===== src/rtl/voice_scheduler.sv =====
// voice_scheduler
//   Polyphonic voice allocator. Twelve raw key levels are synchronised and
//   edge-detected. Each edge sets a pending bit. A small FSM services one
//   pending event every two cycles, and releases always go before presses.
//   A press takes the lowest-index idle voice. If no voice is idle, it
//   steals the oldest voice.
//
// Ports
//   CLOCK_50     in   system clock (rising edge)
//   reset        in   synchronous, active-high reset
//   keys[11:0]   in   raw key levels; keys[i] -> tone code 12-i
//   voice_en     out  per-voice sounding flag
//   voice_tone   out  per-voice tone code in bits [4v+3:4v] (0 when idle)
//   voice_start  out  one-cycle pulse when voice v is (re)assigned
//   steal        out  one-cycle pulse alongside voice_start when a busy voice is evicted
//   busy         out  high while the FSM is in REL or PRESS
//
// There is no handshake: keys are free-running levels and the outputs are
// plain registered levels and pulses. Downstream has no way to stall.
module voice_scheduler #(
  parameter int NUM_VOICES = 4
) (
  input  logic                    CLOCK_50,
  input  logic                    reset,
  input  logic [11:0]             keys,
  output logic [NUM_VOICES-1:0]   voice_en,
  output logic [4*NUM_VOICES-1:0] voice_tone,
  output logic [NUM_VOICES-1:0]   voice_start,
  output logic                    steal,
  output logic                    busy
);

  localparam int            AW         = $clog2(NUM_VOICES);
  localparam logic [AW-1:0] AGE_ONE    = AW'(1);
  localparam logic [AW-1:0] AGE_OLDEST = AW'(NUM_VOICES - 1);

  typedef enum logic [1:0] {ST_IDLE, ST_REL, ST_PRESS} state_e;

  // Registers and their next-state values
  logic [11:0]           s1_q, s1_d, s2_q, s2_d, prev_q, prev_d;
  logic [11:0]           pend_press_q, pend_press_d, pend_rel_q, pend_rel_d;
  state_e                state_q, state_d;
  logic [3:0]            k_q, k_d;
  logic [NUM_VOICES-1:0] en_q, en_d;
  logic [3:0]            tone_q [NUM_VOICES];
  logic [3:0]            tone_d [NUM_VOICES];
  logic [AW-1:0]         age_q  [NUM_VOICES];
  logic [AW-1:0]         age_d  [NUM_VOICES];
  logic [NUM_VOICES-1:0] start_q, start_d;
  logic                  steal_q, steal_d, busy_q, busy_d;

  // Combinational helpers
  logic [11:0]   rise, fall, press_clr, rel_clr;
  logic [3:0]    rel_sel, press_sel, tone_k;
  logic          match_hit, idle_hit;
  logic [AW-1:0] match_v, idle_v, old_v, alloc_v;

  assign rise   = s2_q & ~prev_q;
  assign fall   = ~s2_q & prev_q;
  assign tone_k = 4'd12 - k_q;

  // Highest set pending bit. The last assignment in the loop wins, so this
  // picks the lowest tone first.
  always_comb begin
    rel_sel   = '0;
    press_sel = '0;
    for (int i = 0; i < 12; i++) begin
      if (pend_rel_q[i])   rel_sel   = 4'(i);
      if (pend_press_q[i]) press_sel = 4'(i);
    end
  end

  // Voice search. Tones are unique across voices, so at most one voice
  // matches tone_k. The idle-voice loop runs downwards so that the lowest
  // index wins.
  always_comb begin
    match_hit = 1'b0;
    match_v   = '0;
    idle_hit  = 1'b0;
    idle_v    = '0;
    old_v     = '0;
    for (int v = 0; v < NUM_VOICES; v++) begin
      if (en_q[v] && tone_q[v] == tone_k) begin
        match_hit = 1'b1;
        match_v   = AW'(v);
      end
      if (en_q[v] && age_q[v] == AGE_OLDEST) old_v = AW'(v);
    end
    for (int v = NUM_VOICES - 1; v >= 0; v--) begin
      if (!en_q[v]) begin
        idle_hit = 1'b1;
        idle_v   = AW'(v);
      end
    end
    alloc_v = idle_hit ? idle_v : old_v;
  end

  always_comb begin
    s1_d      = keys;
    s2_d      = s1_q;
    prev_d    = s2_q;
    state_d   = state_q;
    k_d       = k_q;
    en_d      = en_q;
    tone_d    = tone_q;
    age_d     = age_q;
    start_d   = '0;
    steal_d   = 1'b0;
    press_clr = '0;
    rel_clr   = '0;

    unique case (state_q)
      ST_IDLE: begin
        if (pend_rel_q != '0) begin
          state_d = ST_REL;
          k_d     = rel_sel;
        end else if (pend_press_q != '0) begin
          state_d = ST_PRESS;
          k_d     = press_sel;
        end
      end

      ST_REL: begin
        rel_clr[k_q] = 1'b1;
        // A release whose voice was already stolen, or never allocated,
        // finds no match and does nothing.
        if (match_hit) begin
          // Close the age gap left by the departing voice.
          for (int u = 0; u < NUM_VOICES; u++) begin
            if (en_q[u] && age_q[u] > age_q[match_v]) age_d[u] = age_q[u] - AGE_ONE;
          end
          en_d[match_v]   = 1'b0;
          tone_d[match_v] = '0;
          age_d[match_v]  = '0;
        end
        state_d = ST_IDLE;
      end

      ST_PRESS: begin
        press_clr[k_q] = 1'b1;
        // A key that has already gone low by service time is dropped.
        if (s2_q[k_q]) begin
          // Every active voice gets one step older. The stolen voice would
          // wrap here, but its age is overwritten just below.
          for (int u = 0; u < NUM_VOICES; u++) begin
            if (en_q[u]) age_d[u] = age_q[u] + AGE_ONE;
          end
          en_d[alloc_v]    = 1'b1;
          tone_d[alloc_v]  = tone_k;
          age_d[alloc_v]   = '0;
          start_d[alloc_v] = 1'b1;
          steal_d          = ~idle_hit;
        end
        state_d = ST_IDLE;
      end

      default: state_d = ST_IDLE;
    endcase

    // When a new edge and a service clear hit the same bit in one cycle,
    // the new edge must survive.
    pend_press_d = (pend_press_q & ~press_clr) | rise;
    pend_rel_d   = (pend_rel_q & ~rel_clr) | fall;
    busy_d       = (state_d != ST_IDLE);
  end

  always_ff @(posedge CLOCK_50) begin
    if (reset) begin
      s1_q         <= '0;
      s2_q         <= '0;
      prev_q       <= '0;
      pend_press_q <= '0;
      pend_rel_q   <= '0;
      state_q      <= ST_IDLE;
      k_q          <= '0;
      en_q         <= '0;
      tone_q       <= '{default: '0};
      age_q        <= '{default: '0};
      start_q      <= '0;
      steal_q      <= 1'b0;
      busy_q       <= 1'b0;
    end else begin
      s1_q         <= s1_d;
      s2_q         <= s2_d;
      prev_q       <= prev_d;
      pend_press_q <= pend_press_d;
      pend_rel_q   <= pend_rel_d;
      state_q      <= state_d;
      k_q          <= k_d;
      en_q         <= en_d;
      tone_q       <= tone_d;
      age_q        <= age_d;
      start_q      <= start_d;
      steal_q      <= steal_d;
      busy_q       <= busy_d;
    end
  end

  always_comb begin
    voice_tone = '0;
    for (int v = 0; v < NUM_VOICES; v++) voice_tone[4*v +: 4] = tone_q[v];
  end

  assign voice_en    = en_q;
  assign voice_start = start_q;
  assign steal       = steal_q;
  assign busy        = busy_q;

endmodule


===== config.mk =====
export PLATFORM = asap7
export DESIGN_NAME = voice_scheduler
export DESIGN_NICKNAME = d
export VERILOG_FILES = /design/src/rtl/voice_scheduler.sv
export SDC_FILE = /design/constraint.sdc
export NUM_CORES = 1
export LEC_CHECK = 0
export ABC_CLOCK_PERIOD_IN_PS = 427
export BUFFER_PORTS_ARGS = -buffer_cell BUFx2_ASAP7_75t_R
export CAP_MARGIN = 5
export CORE_UTILIZATION = 55
export CORNER = BC
export CTS_CLUSTER_SIZE = 12
export DETAILED_ROUTE_END_ITERATION = 7
export PLACE_DENSITY = 0.76
export SYNTH_ARGS = -nofsm -noshare
export SYNTH_HDL_FRONTEND = slang
export SYNTH_SLANG_ARGS = --single-unit

===== constraint.sdc =====
# times in ps, capacitances in fF
create_clock -name CLOCK_50 -period 427 [get_ports CLOCK_50]
set_clock_uncertainty 20 [all_clocks]
set_input_delay 42.7 -clock CLOCK_50 [delete_from_list [all_inputs] [get_ports CLOCK_50]]
set_output_delay 42.7 -clock CLOCK_50 [all_outputs]
set_load 3 [all_outputs]

== After elaboration in Yosys (flattened, before gate mapping) ==
Cells that the tools add are included.

* Register bits: 100
* Bits of input ports: 14
* Output and inout bits: 26

* Add/subtract/negate cells: 9
* Magnitude comparators: 14
* Equal/unequal tests: 11
* Multiplexer cells: 101
* Bitwise gates (word level): 24
* Reduce and logical (&&, ||, !) cells: 25

{| class="wikitable"
|+ Operators by type and width
! cell !! number
|-
| 4-bit 2-to-1 mux || 26
|-
| 2-bit 2-to-1 mux || 40
|-
| 12-bit AND || 4
|-
| 12-bit NOT || 4
|-
| 16-bit 2-to-1 mux || 2
|-
| 16-bit case mux with 2 select lines || 1
|-
| 12-bit 2-to-1 mux || 2
|-
| 12-bit bitwise OR || 2
|-
| 12-bit nonzero test || 2
|-
| 16-bit AND || 1
|-
| 8-bit AND || 2
|-
| 16-bit bitwise mux || 1
|-
| 4-bit demux with 2-bit select || 2
|-
| 4-bit equality test || 4
|-
| 1-bit logical AND || 16
|-
| 1-bit 2-to-1 mux || 16
|-
| 8-bit 2-to-1 mux || 2
|-
| 16-bit NOT || 1
|-
| 8-bit NOT || 2
|-
| 8-bit case mux with 2 select lines || 1
|-
| 2-bit by 1-bit adder with 2-bit output, second input constant || 4
|-
| 2-bit demux with 2-bit select || 2
|-
| 2-bit equality test, second input constant || 4
|-
| 2-bit greater-than comparator || 4
|-
| 25 further kinds || 39
|}

== Longest topological paths before layout ==
Gate-level depths: netlist of the first run.

* Depth in word-level cells: 18
* Mapped depth: 12

== Worst setup path after synthesis of the first run ==
OpenSTA, ideal clock, no wires.

* Kind: reg-to-reg
* Start point: register k_q[1]
* End point: register tone_q (netlist bit voice_tone[4])
* Arrival time: 279.1 ps
* Data required time: 391.8 ps
* Path slack: 112.7 ps
* Cell stages (with the launch flop): 12
* Buffers on the path: 2
* Cell sequence: DFFHQNx1 -> BUFx12f -> XNOR2x1 -> AND3x1 -> OA211x2 -> AO32x1 -> OA31x2 -> NOR2x1 -> OR3x1 -> BUFx2 -> NAND2x1 -> OA211x2

* Longest elaborated chain between the ends: 15
* Elaborated cells between the ends (all ways): 31
* Classes of those cells: add/sub: 1; order compare: 2; eq/ne: 6; mux: 13; bitwise: 3; reduce/logical: 6

{| class="wikitable"
|+ RTL lines
! element !! RTL line !! text
|-
| start, declared || 43 || <nowiki>logic [3:0] k_q, k_d;</nowiki>
|-
| start signal, assigned || 189 || <nowiki>k_q <= k_d;</nowiki>
|-
| 4-bit subtractor || 60 || <nowiki>assign tone_k = 4'd12 - k_q;</nowiki>
|-
| 4-bit equality test || 83 || <nowiki>if (en_q[v] && tone_q[v] == tone_k) begin</nowiki>
|-
| 1-bit logical AND || 83 ||
|-
| 1-bit 2-to-1 mux || 83 ||
|-
| 2-bit 2-to-1 mux (2 in series) || 83 ||
|-
| 2-bit NOT with 3-bit output (not written as such) || 133 || <nowiki>tone_d[match_v] = '0;</nowiki>
|-
| 3-bit greater-or-equal comparator (not written as such) or 3-bit by 1-bit < comparator with 1-bit output (tied branches) || 133 ||
|-
| 1-bit logical AND (not written as such) || 133 ||
|-
| 4-bit 2-to-1 mux (not written as such) || 133 ||
|-
| 4-bit demux with 2-bit select || 133 ||
|-
| 16-bit NOT (no source line) || -- ||
|-
| 16-bit AND (no source line) || -- ||
|-
| 16-bit 2-to-1 mux || 127 || <nowiki>if (match_hit) begin</nowiki>
|-
| 16-bit case mux with 2 select lines || 112 || <nowiki>unique case (state_q)</nowiki>
|-
| end signal, assigned || 191 || <nowiki>tone_q <= tone_d;</nowiki>
|-
| end, declared || 45 || <nowiki>logic [3:0] tone_q [NUM_VOICES];</nowiki>
|}

Parallel ways exist; a longest one is shown, timed or not. The select of a mux whose other input is x is not followed.
A chain may end at the register's enable or synchronous reset.

== Final worst setup path of the first run ==
Same ends and word-level chain as after synthesis.

==> results.sh, run 1 <==
export IMPL_outcome="completed"
export IMPL_clock_sinks=100
export IMPL_reg2reg_from="k_q[1]"
export IMPL_fmax_mhz=2800
export IMPL_vias=5373
export IMPL_die_w_um=13.7
export IMPL_max_clock_path_buffers=2
export IMPL_place_inst=686
export IMPL_rows=42
export IMPL_drv_slew=0
export IMPL_numCtsBuffers=9
export IMPL_drt_wl_total_mm=1.48
export IMPL_cts_root_buf="BUFx4"
export IMPL_yosysTopAreaCell="DFFHQNx1"
export IMPL_synth_avg_cell_area_um2=0.127
export IMPL_die_y_um=13.7
export IMPL_start_util_pct=56.8
export IMPL_holdPathStages=4
export IMPL_min_delay_start="keys[5]"
export IMPL_worst_pin_slew_ps=116
export IMPL_yosys_most_used_dff="DFFHQNx1"
export IMPL_routedWlPerCell_um=2.04
export IMPL_synth_warnings=1
export IMPL_whs_ps=4.08
export IMPL_p_per_area_nw_per_um2=10600
export IMPL_p_leak_nw=51.5
export IMPL_drive_above_1_share_pct=31.0
export IMPL_final_util_pct=62.3
export IMPL_path_max_fanout=16
export IMPL_grt_setup_unrepaired="false"
export IMPL_grt_overflow=0
export IMPL_min_period_ps=357
export IMPL_async_reset_ff_share_pct=0
export IMPL_viasPerCell=7.40
export IMPL_cp_startpoint="k_q[1]"
export IMPL_dp_hpwl_mm=1.08
export IMPL_cts_tree="done"
export IMPL_reg2reg_depth=10
export IMPL_timing_rr_end="voice_tone[4]"
export IMPL_clkLatencyLatePin_ps=52
export IMPL_r2r_slack_ps=70
export IMPL_critPathCaptureType="flip-flop"
export IMPL_startpoint_type="flip-flop"
export IMPL_grt_first_pass_wirelength_mm=2.38
export IMPL_slew_headroom_pct=63.6
export IMPL_fin_cells=726
export IMPL_hold_class="input pin to flip-flop"
export IMPL_synth_nets=604
export IMPL_hold_viol_final=0
export IMPL_antenna_diode_count=0
export IMPL_gp_congestion=0.555
export IMPL_peakVddDrop_mv=3.14
export IMPL_crit_type="flip-flop to flip-flop"
export IMPL_clk_pin_slew_ps=24
export IMPL_power_total_w=0.000873
export IMPL_groute_usage_overall_pct=10.2
export IMPL_period_share_pct=83.5
export IMPL_synth_top_cell_area_share_pct=39.0
export IMPL_first_global_vias=4965
export IMPL_core_area_um2=132
export IMPL_syn_to_final_growth_pct=9.79
export IMPL_final_setup_viol_count=0
export IMPL_fin_nets=651
export IMPL_setup_tns_ps=0
export IMPL_postCtsSetupBuffers=0
export IMPL_drc=0
export IMPL_critPathRequiredTime_ps=453
export IMPL_drv_cap=0
export IMPL_ios=40
export IMPL_dr_pass1_iters=4
export IMPL_dieArea_um2=187
export IMPL_crit_arrival_ps=383
export IMPL_synth_cell_type_count=40
export IMPL_synth_seq_cells=100
export IMPL_synth_cells=590
export IMPL_first_iter_violations=114
export IMPL_min_to="s1_q[5]"
export IMPL_ys_seq_area_share_pct=39.0
export IMPL_ant_nets=0
export IMPL_io_buffers=39
export IMPL_cts_htree_levels=3
export IMPL_syn_area_um2=74.8
export IMPL_yosys_top_cells_area="DFFHQNx1 (39%), NOR2x1 (6.6%), AO21x1 (5.3%), AND2x2 (4.7%), INVx1 (4.7%)"
export IMPL_grt_max_degree=52
[cell families (layout without fill, tap and decap cells)]
family | Yosys count | after routing | synth area share [%]
compound gates | 154 | 154 | 23.4
xor+xnor | 17 | 17 | 3.76
buf+inv | 111 | 163 | 8.27
flops | 100 | 100 | 39.0
simple gates | 208 | 208 | 25.6
[power by group]
| part | switching (W) | leakage (nW) | internal (W) | total, W |
|---|---|---|---|---|
| Clock | 0.000138 | 1.91 | 0.000114 | 0.000252 |
| Combinational | 0.000118 | 33.3 | 0.000101 | 0.000219 |
| Sequential | 0.0000281 | 16.3 | 0.000374 | 0.000402 |
| Total | 0.000285 | 51.5 | 0.000588 | 0.000873 |
[routing by layer]
layer	vias to the layer above	wire length [um]	track usage [%]
M1	2092	-	-
M6	0	0	0
M3	397	719	20.3
M7	-	0	0
M2	2847	557	23.8
M5	0	30	2.18
M4	37	170	3.24
[cell type report]
class                           count  area, um^2
Inverter                           80        3.50
Timing Repair Buffer               67        4.94
Fill cell                         704        49.6
Clock inverter                      4       0.904
Tap cell                           84        2.45
Sequential cell                   100        29.2
Multi-Input combinational cell    379        39.4
Clock buffer                       12        1.71
[worst max-delay path by stage]
stage | to | slack (ps) | cells past startpoint
global route | voice_tone[7] | 60 | 10
CTS | voice_tone[4] | 76 | 10
detailed placement | voice_tone[4] | 71 | 10
floorplan | voice_tone[4] | 113 | 11
global placement | age_q[3] | 78 | 9
finish | voice_tone[4] | 70 | 10
[per-stage QoR]
step,worst slack (ps),area [um^2]
finish,70.4,82.1
global route,59.6,82.1
CTS,75.7,82.1
detailed placement,71.4,77.7
global placement,78.4,77.7
floorplan,113,74.8
[layout by cell type, fill, tap and decap left out, drive strengths merged, types with 19 or more instances in the layout]
cell,netlist,routed
DFFHQN,100,100
AO32,20,20
OA21,27,27
AO21,47,47
NOR2,56,56
AND3,24,24
INV,80,82
BUF,31,79
NAND2,39,39
AND2,41,41
OA211,19,19
[what timing repair did]
action / in CTS / in global routing
gates resized for setup: 0 / 0
endpoints found under the hold margin: 12 / 0
hold buffers: 24 / 0
[cell usage after synthesis, types with 2 or more instances]
cell type / number
AOI211x1: 3
AND3x1: 24
AO22x1: 7
AO222x2: 2
AO21x1: 45
AND5x1: 3
AND2x2: 40
AOI21x1: 7
OA31x2: 2
DFFHQNx1: 100
XNOR2x2: 6
NAND2x1: 38
AO21x2: 2
OA211x2: 19
OA21x2: 27
INVx1: 80
BUFx6f: 3
AO32x1: 20
OAI22x1: 4
NAND3x1: 3
NOR3x1: 3
BUFx2: 26
XNOR2x1: 6
OR2x2: 5
OA22x2: 3
OR3x1: 16
AO221x1: 4
NOR2x1: 56
OR4x1: 4
XOR2x2: 5
AND4x1: 14
OAI21x1: 5
[critical path, cell delays in order, from the launching register on]
cell	delay (ps)
DFFHQNx1	70
BUFx3	37
NAND2x1	14
OA211x2	20
OR3x1	12
AND4x1	22
AO21x1	29
NOR2x1	39
OR3x1	47
NAND2x1	13
OA211x2	21
[registers in the layout, indices dropped and copies added, names as in the netlist, 4 cells and up]
register and count:
voice_tone 16, pend_press_q 12, pend_rel_q 12, prev_d 12, prev_q 12, s1_q 12, age_q 8, k_q 4
voice_en 4, voice_start 4
(Power assumes the default switching activity.)
==> inputs of run 2 (changes only) <==
ABC_CLOCK_PERIOD_IN_PS = 340   (was 427)
clock period = 340 ps   (was 427 ps; I/O delays follow)
==> run 2 against run 1 <==
  * Clock power grew 22%
  * Global-route usage increased by 0.29 points
  * Critical path depth did not move
  * Final area increased by 2.2%
  * Setup slack got worse by 57 ps
  * Largest cell class unchanged
==> results.sh, run 2 (synthesis gave the netlist of run 1 again) <==
export IMPL_critPathBufInv=1
export IMPL_syn_to_final_growth_pct=12.2
export IMPL_rows=42
export IMPL_dp_hpwl_mm=1.13
export IMPL_p_leak_nw=53.6
export IMPL_grt_first_pass_wirelength_mm=2.46
export IMPL_grt_setup_unrepaired="false"
export IMPL_max_clock_path_buffers=2
export IMPL_crit_chain="BUFx6f > AO21x2 > XNOR2x1 > XNOR2x1 > AND3x1 > AO21x1 > AO221x1 > OR4x1 > AO31x2 > AO33x2"
export IMPL_layout_common_cells="DFFHQNx1 (100), INVx1 (80), BUFx2 (76)"
export IMPL_core_area_um2=132
export IMPL_viasPerCell=7.29
export IMPL_postCtsHoldBufs=37
export IMPL_dr_pass1_iters=4
export IMPL_start_util_pct=56.8
export IMPL_dieArea_um2=187
export IMPL_hold_viol_final=0
export IMPL_cts_htree_levels=3
export IMPL_vias=5465
export IMPL_fin_nets=675
export IMPL_critical_path_max_stage_delay_ps=43
export IMPL_die_w_um=13.7
export IMPL_die_y_um=13.7
export IMPL_clk_pin_slew_ps=23
export IMPL_numCtsBuffers=9
export IMPL_io_buffers=39
export IMPL_worst_pin_slew_ps=107
export IMPL_cts_root_buf="BUFx4"
export IMPL_clkLatencyLatePin_ps=52
export IMPL_groute_usage_overall_pct=10.4
export IMPL_gp_congestion=0.583
export IMPL_crit_family="compound AO/OA/AOI/OAI gates"
export IMPL_wl_m4_um=156
export IMPL_wl_m2_um=556
export IMPL_drc=0
export IMPL_cts_tree="done"
export IMPL_cts_resized=0
export IMPL_final_common_cell="DFFHQNx1"
export IMPL_grt_max_degree=48
export IMPL_drv_cap=0
export IMPL_ant_nets=0
export IMPL_first_iter_violations=167
export IMPL_antenna_diode_count=0
export IMPL_preCtsSetupSlack_ps=12.4
export IMPL_p_per_area_nw_per_um2=13100
export IMPL_slew_headroom_pct=66.6
export IMPL_period_share_pct=96.1
export IMPL_largest_reg_flops=16
export IMPL_min_period_ps=327
export IMPL_final_setup_viol_count=0
export IMPL_setup_tns_ps=0
export IMPL_cpMostUsedCell="XNOR2x1"
export IMPL_grt_overflow=0
export IMPL_path_max_fanout=19
export IMPL_drv_slew=0
export IMPL_routedWlPerCell_um=2.02
export IMPL_first_global_vias=5183
export IMPL_ios=40
export IMPL_critPathSlowestCell="DFFHQNx1"
export IMPL_clock_sinks=100
export IMPL_m3_length_um=759
export IMPL_setup_ws_ps=13.4
export IMPL_startpoint_type="flip-flop"
export IMPL_fmax_mhz=3060
export IMPL_hold_class="input pin to flip-flop"
export IMPL_crit_arrival_ps=357
export IMPL_power_total_w=0.00110
export IMPL_peakVddDrop_mv=4.35
export IMPL_critPathRequiredTime_ps=370
export IMPL_drt_wl_total_mm=1.51
export IMPL_crit_type="flip-flop to flip-flop"
export IMPL_critPathCaptureType="flip-flop"
export IMPL_outcome="completed"
export IMPL_postCtsSetupBuffers=0
export IMPL_drive_above_1_share_pct=33.5
run 2: changes by cell type in the layout (fill, tap and decap cells not counted), sizes merged:
cell     change
BUF         +23
INV          +2
CKINVDC      -1
run 2: final timing paths:
kind / cells past startpoint / endpoint / slack [ps] / startpoint
setup / recovery: 10 / age_q[0] / 13 / k_q[1]
hold / removal: 5 / s1_q[5] / 8 / keys[5]
setup reg to reg: 10 / age_q[0] / 13 / k_q[1]
hold reg to reg: 1 / prev_d[3] / 11 / s1_q[3]
run 2: layout make-up:
class,instances,area (um^2)
timing repair buffer,91,6.97
fill,667,47.8
clock buffer,11,1.59
inverter,80,3.50
tap,84,2.45
multi-input combinational,379,39.4
sequential,100,29.2
clock inverter,5,0.787
run 2: metrics by stage:
stage / area (um^2) / hold slack [ps] / std cells / utilization (%)
2_1_floorplan: 74.8 / 12.8 / 590 / -
5_1_grt: 83.9 / 5.77 / 750 / 63.7
6_report: 83.9 / 7.93 / 750 / 63.7
3_3_place_gp: 78.8 / 12.9 / 697 / 59.8
4_1_cts: 83.9 / 6.41 / 750 / 63.7
3_5_place_dp: 78.8 / 13.1 / 697 / 59.8
run 2: worst register-to-register path: cells and delay by family (launching register included):
kind | cells | stage delay (ps)
AO/OA/AOI/OAI | 5 | 131
AND/OR/NAND/NOR | 2 | 53
buffers and inverters | 1 | 24
XOR/XNOR | 2 | 55
flip-flops | 1 | 43
run 2: per-layer routing:
layer / track usage [%] / up-vias / share of wire, %
M7: 0 / - / 0
M6: 0 / 0 / 0
M5: 2.16 / 2 / 2.7
M4: 3.11 / 49 / 10
M3: 22.0 / 351 / 50
M2: 23.4 / 2922 / 37
M1: - / 2141 / -
run 2: power breakdown:
part	switching, W	internal [W]
Sequential	0.0000219	0.000469
Clock	0.000171	0.000137
Combinational	0.000164	0.000136
Total	0.000357	0.000742
==> inputs of run 3 (changes only) <==
PLACE_DENSITY = unset   (was 0.76)
PLACE_DENSITY_LB_ADDON = 0.05   (was unset)
==> run 3 against run 2 <==
  * Sequential power about the same
  * Register-to-register slack worse by 2 ps
  * Global-route usage up 0.066 points
  * Largest cell class unchanged
  * Fmax down 0.54%
==> results.sh, run 3 (synthesis gave the netlist of run 1 again) <==
export IMPL_outcome="completed"
export IMPL_fin_cells=753
export IMPL_preCtsSetupSlack_ps=13.6
export IMPL_gp_congestion=0.567
export IMPL_crit_chain="BUFx3 > AND2x4 > AND2x2 > OAI21x1 > AO21x2 > AND2x2 > AO221x1 > OA221x2 > OA31x2 > AO32x1"
export IMPL_io_buffers=39
export IMPL_path_max_fanout=18
export IMPL_groute_usage_overall_pct=10.5
export IMPL_final_common_cell="DFFHQNx1"
export IMPL_dr_max_layer_used="M5"
export IMPL_holdPathStages=5
export IMPL_cpMostUsedCell="AND2x2"
export IMPL_core_area_um2=132
export IMPL_seqPwrFrac_pct=45.4
export IMPL_hold_viol_final=0
export IMPL_multi_input_area_um2=39.4
export IMPL_peakVddDrop_mv=3.65
export IMPL_min_period_ps=328
export IMPL_swShare_pct=35.3
export IMPL_clk_pin_slew_ps=27
export IMPL_viasPerCell=7.32
export IMPL_critPathCaptureType="flip-flop"
export IMPL_p_per_area_nw_per_um2=12800
export IMPL_rows=42
export IMPL_grt_first_pass_wirelength_mm=2.45
export IMPL_first_global_vias=4995
export IMPL_layout_common_cells="DFFHQNx1 (100), INVx1 (80), BUFx2 (78)"
export IMPL_worst_pin_slew_ps=140
export IMPL_ios=40
export IMPL_vias=5510
export IMPL_cts_root_buf="BUFx4"
export IMPL_reg2reg_from="k_q[1]"
export IMPL_clock_sinks=100
export IMPL_r2r_slack_ps=12
export IMPL_antenna_diode_count=0
export IMPL_largest_reg_flops=16
export IMPL_grt_max_degree=39
export IMPL_drive_above_1_share_pct=33.8
export IMPL_start_util_pct=56.8
export IMPL_slew_headroom_pct=56.2
export IMPL_drv_slew=0
export IMPL_power_internal_w=0.000697
export IMPL_first_iter_violations=155
export IMPL_power_share_combinational_pct=28.1
export IMPL_wl_m2_um=658
export IMPL_crit_type="flip-flop to flip-flop"
export IMPL_drc=0
export IMPL_final_setup_viol_count=0
export IMPL_wl_m4_um=154
export IMPL_dr_pass1_iters=4
export IMPL_numCtsBuffers=9
export IMPL_p_switching_w=0.000381
export IMPL_dieArea_um2=187
export IMPL_p_leak_nw=53.3
export IMPL_clkLatencyLatePin_ps=54
export IMPL_startpoint_type="flip-flop"
export IMPL_drv_cap=0
export IMPL_period_share_pct=96.6
export IMPL_critPathBufInv=1
export IMPL_grt_setup_unrepaired="false"
export IMPL_n_fill_cell=694
export IMPL_die_w_um=13.7
export IMPL_seq_area_um2=29.2
export IMPL_syn_to_final_growth_pct=13.0
export IMPL_critPathRequiredTime_ps=371
export IMPL_die_y_um=13.7
export IMPL_postCtsSetupBuffers=0
export IMPL_fin_nets=678
export IMPL_crit_arrival_ps=359
export IMPL_critical_path_max_stage_delay_ps=46
export IMPL_reg2reg_depth=10
export IMPL_fmax_mhz=3050
export IMPL_place_inst=698
export IMPL_m3_length_um=694
export IMPL_hold_class="input pin to flip-flop"
export IMPL_crit_family="compound AO/OA/AOI/OAI gates"
export IMPL_drt_wl_total_mm=1.53
export IMPL_routedWlPerCell_um=2.03
export IMPL_cts_htree_levels=3
export IMPL_power_frac_clock_pct=26.5
export IMPL_critPathSlowestCell="DFFHQNx1"
export IMPL_dp_hpwl_mm=1.13
export IMPL_ant_nets=0
export IMPL_timing_rr_end="age_q[2]"
export IMPL_worst_path_stages=10
export IMPL_max_clock_path_buffers=2
export IMPL_setup_ws_ps=11.6
export IMPL_grt_overflow=0
export IMPL_cts_tree="done"
export IMPL_setup_tns_ps=0
export IMPL_min_delay_start="keys[0]"
export IMPL_min_to="s1_q[0]"
## run 3: power groups by stage
stage / Sequential (W) / Clock, W / Combinational, W
2_1_floorplan: 0.000503 / 0 / 0.000264
3_3_place_gp: 0.000506 / 0 / 0.000289
3_5_place_dp: 0.000507 / 0 / 0.000291
4_1_cts: 0.000489 / 0.000287 / 0.000302
5_1_grt: 0.000491 / 0.000299 / 0.000315
6_report: 0.000489 / 0.000285 / 0.000303
## run 3: cell type report
class	count	share of cell area [%]
Multi-Input combinational cell	379	46.7
Sequential cell	100	34.5
Timing Repair Buffer	94	8.39
Inverter	80	4.14
Tap cell	84	2.90
Clock inverter	7	2.30
Clock buffer	9	1.09
## run 3: tightest hold or removal path: cells and delay by family
| kind | cells | cell delay (ps) |
|---|---|---|
| buffers and inverters | 4 | 46 |
| AND/OR/NAND/NOR | 1 | 12 |
## run 3: timing repair
| item | CTS | global route |
|---|---|---|
| hold buffers | 39 | 0 |
| setup endpoints to repair | 0 | 0 |
| resized for setup | 0 | 0 |
| hold endpoints to repair | 19 | 0 |
## run 3: worst max-delay path by stage
stage            from             to  slack, ps
2_1_floorplan  k_q[1]  voice_tone[4]         26
3_3_place_gp   k_q[1]       age_q[3]         18
3_5_place_dp   k_q[1]       age_q[2]         14
4_1_cts        k_q[1]       age_q[2]         16
5_1_grt        k_q[1]       age_q[2]          4
6_report       k_q[1]       age_q[2]         12
## run 3: per-stage QoR
step	util [%]	power (W)	cell area [um^2]	hold slack (ps)
after floorplan	-	0.000768	74.8	12.8
final	64.2	0.00108	84.5	5.89
after CTS	64.2	0.00108	84.5	4.64
after global routing	64.2	0.00110	84.5	2.97
after global placement	59.8	0.000796	78.8	12.9
after detailed placement	59.8	0.000797	78.8	13.0
## run 3: per-layer routing
| layer | GRT usage (%) | up-vias |
|---|---|---|
| M2 | 27.0 | 2973 |
| M1 | - | 2147 |
| M6 | 0 | 0 |
| M7 | 0 | - |
| M3 | 19.3 | 358 |
| M4 | 3.42 | 32 |
| M5 | 1.71 | 0 |
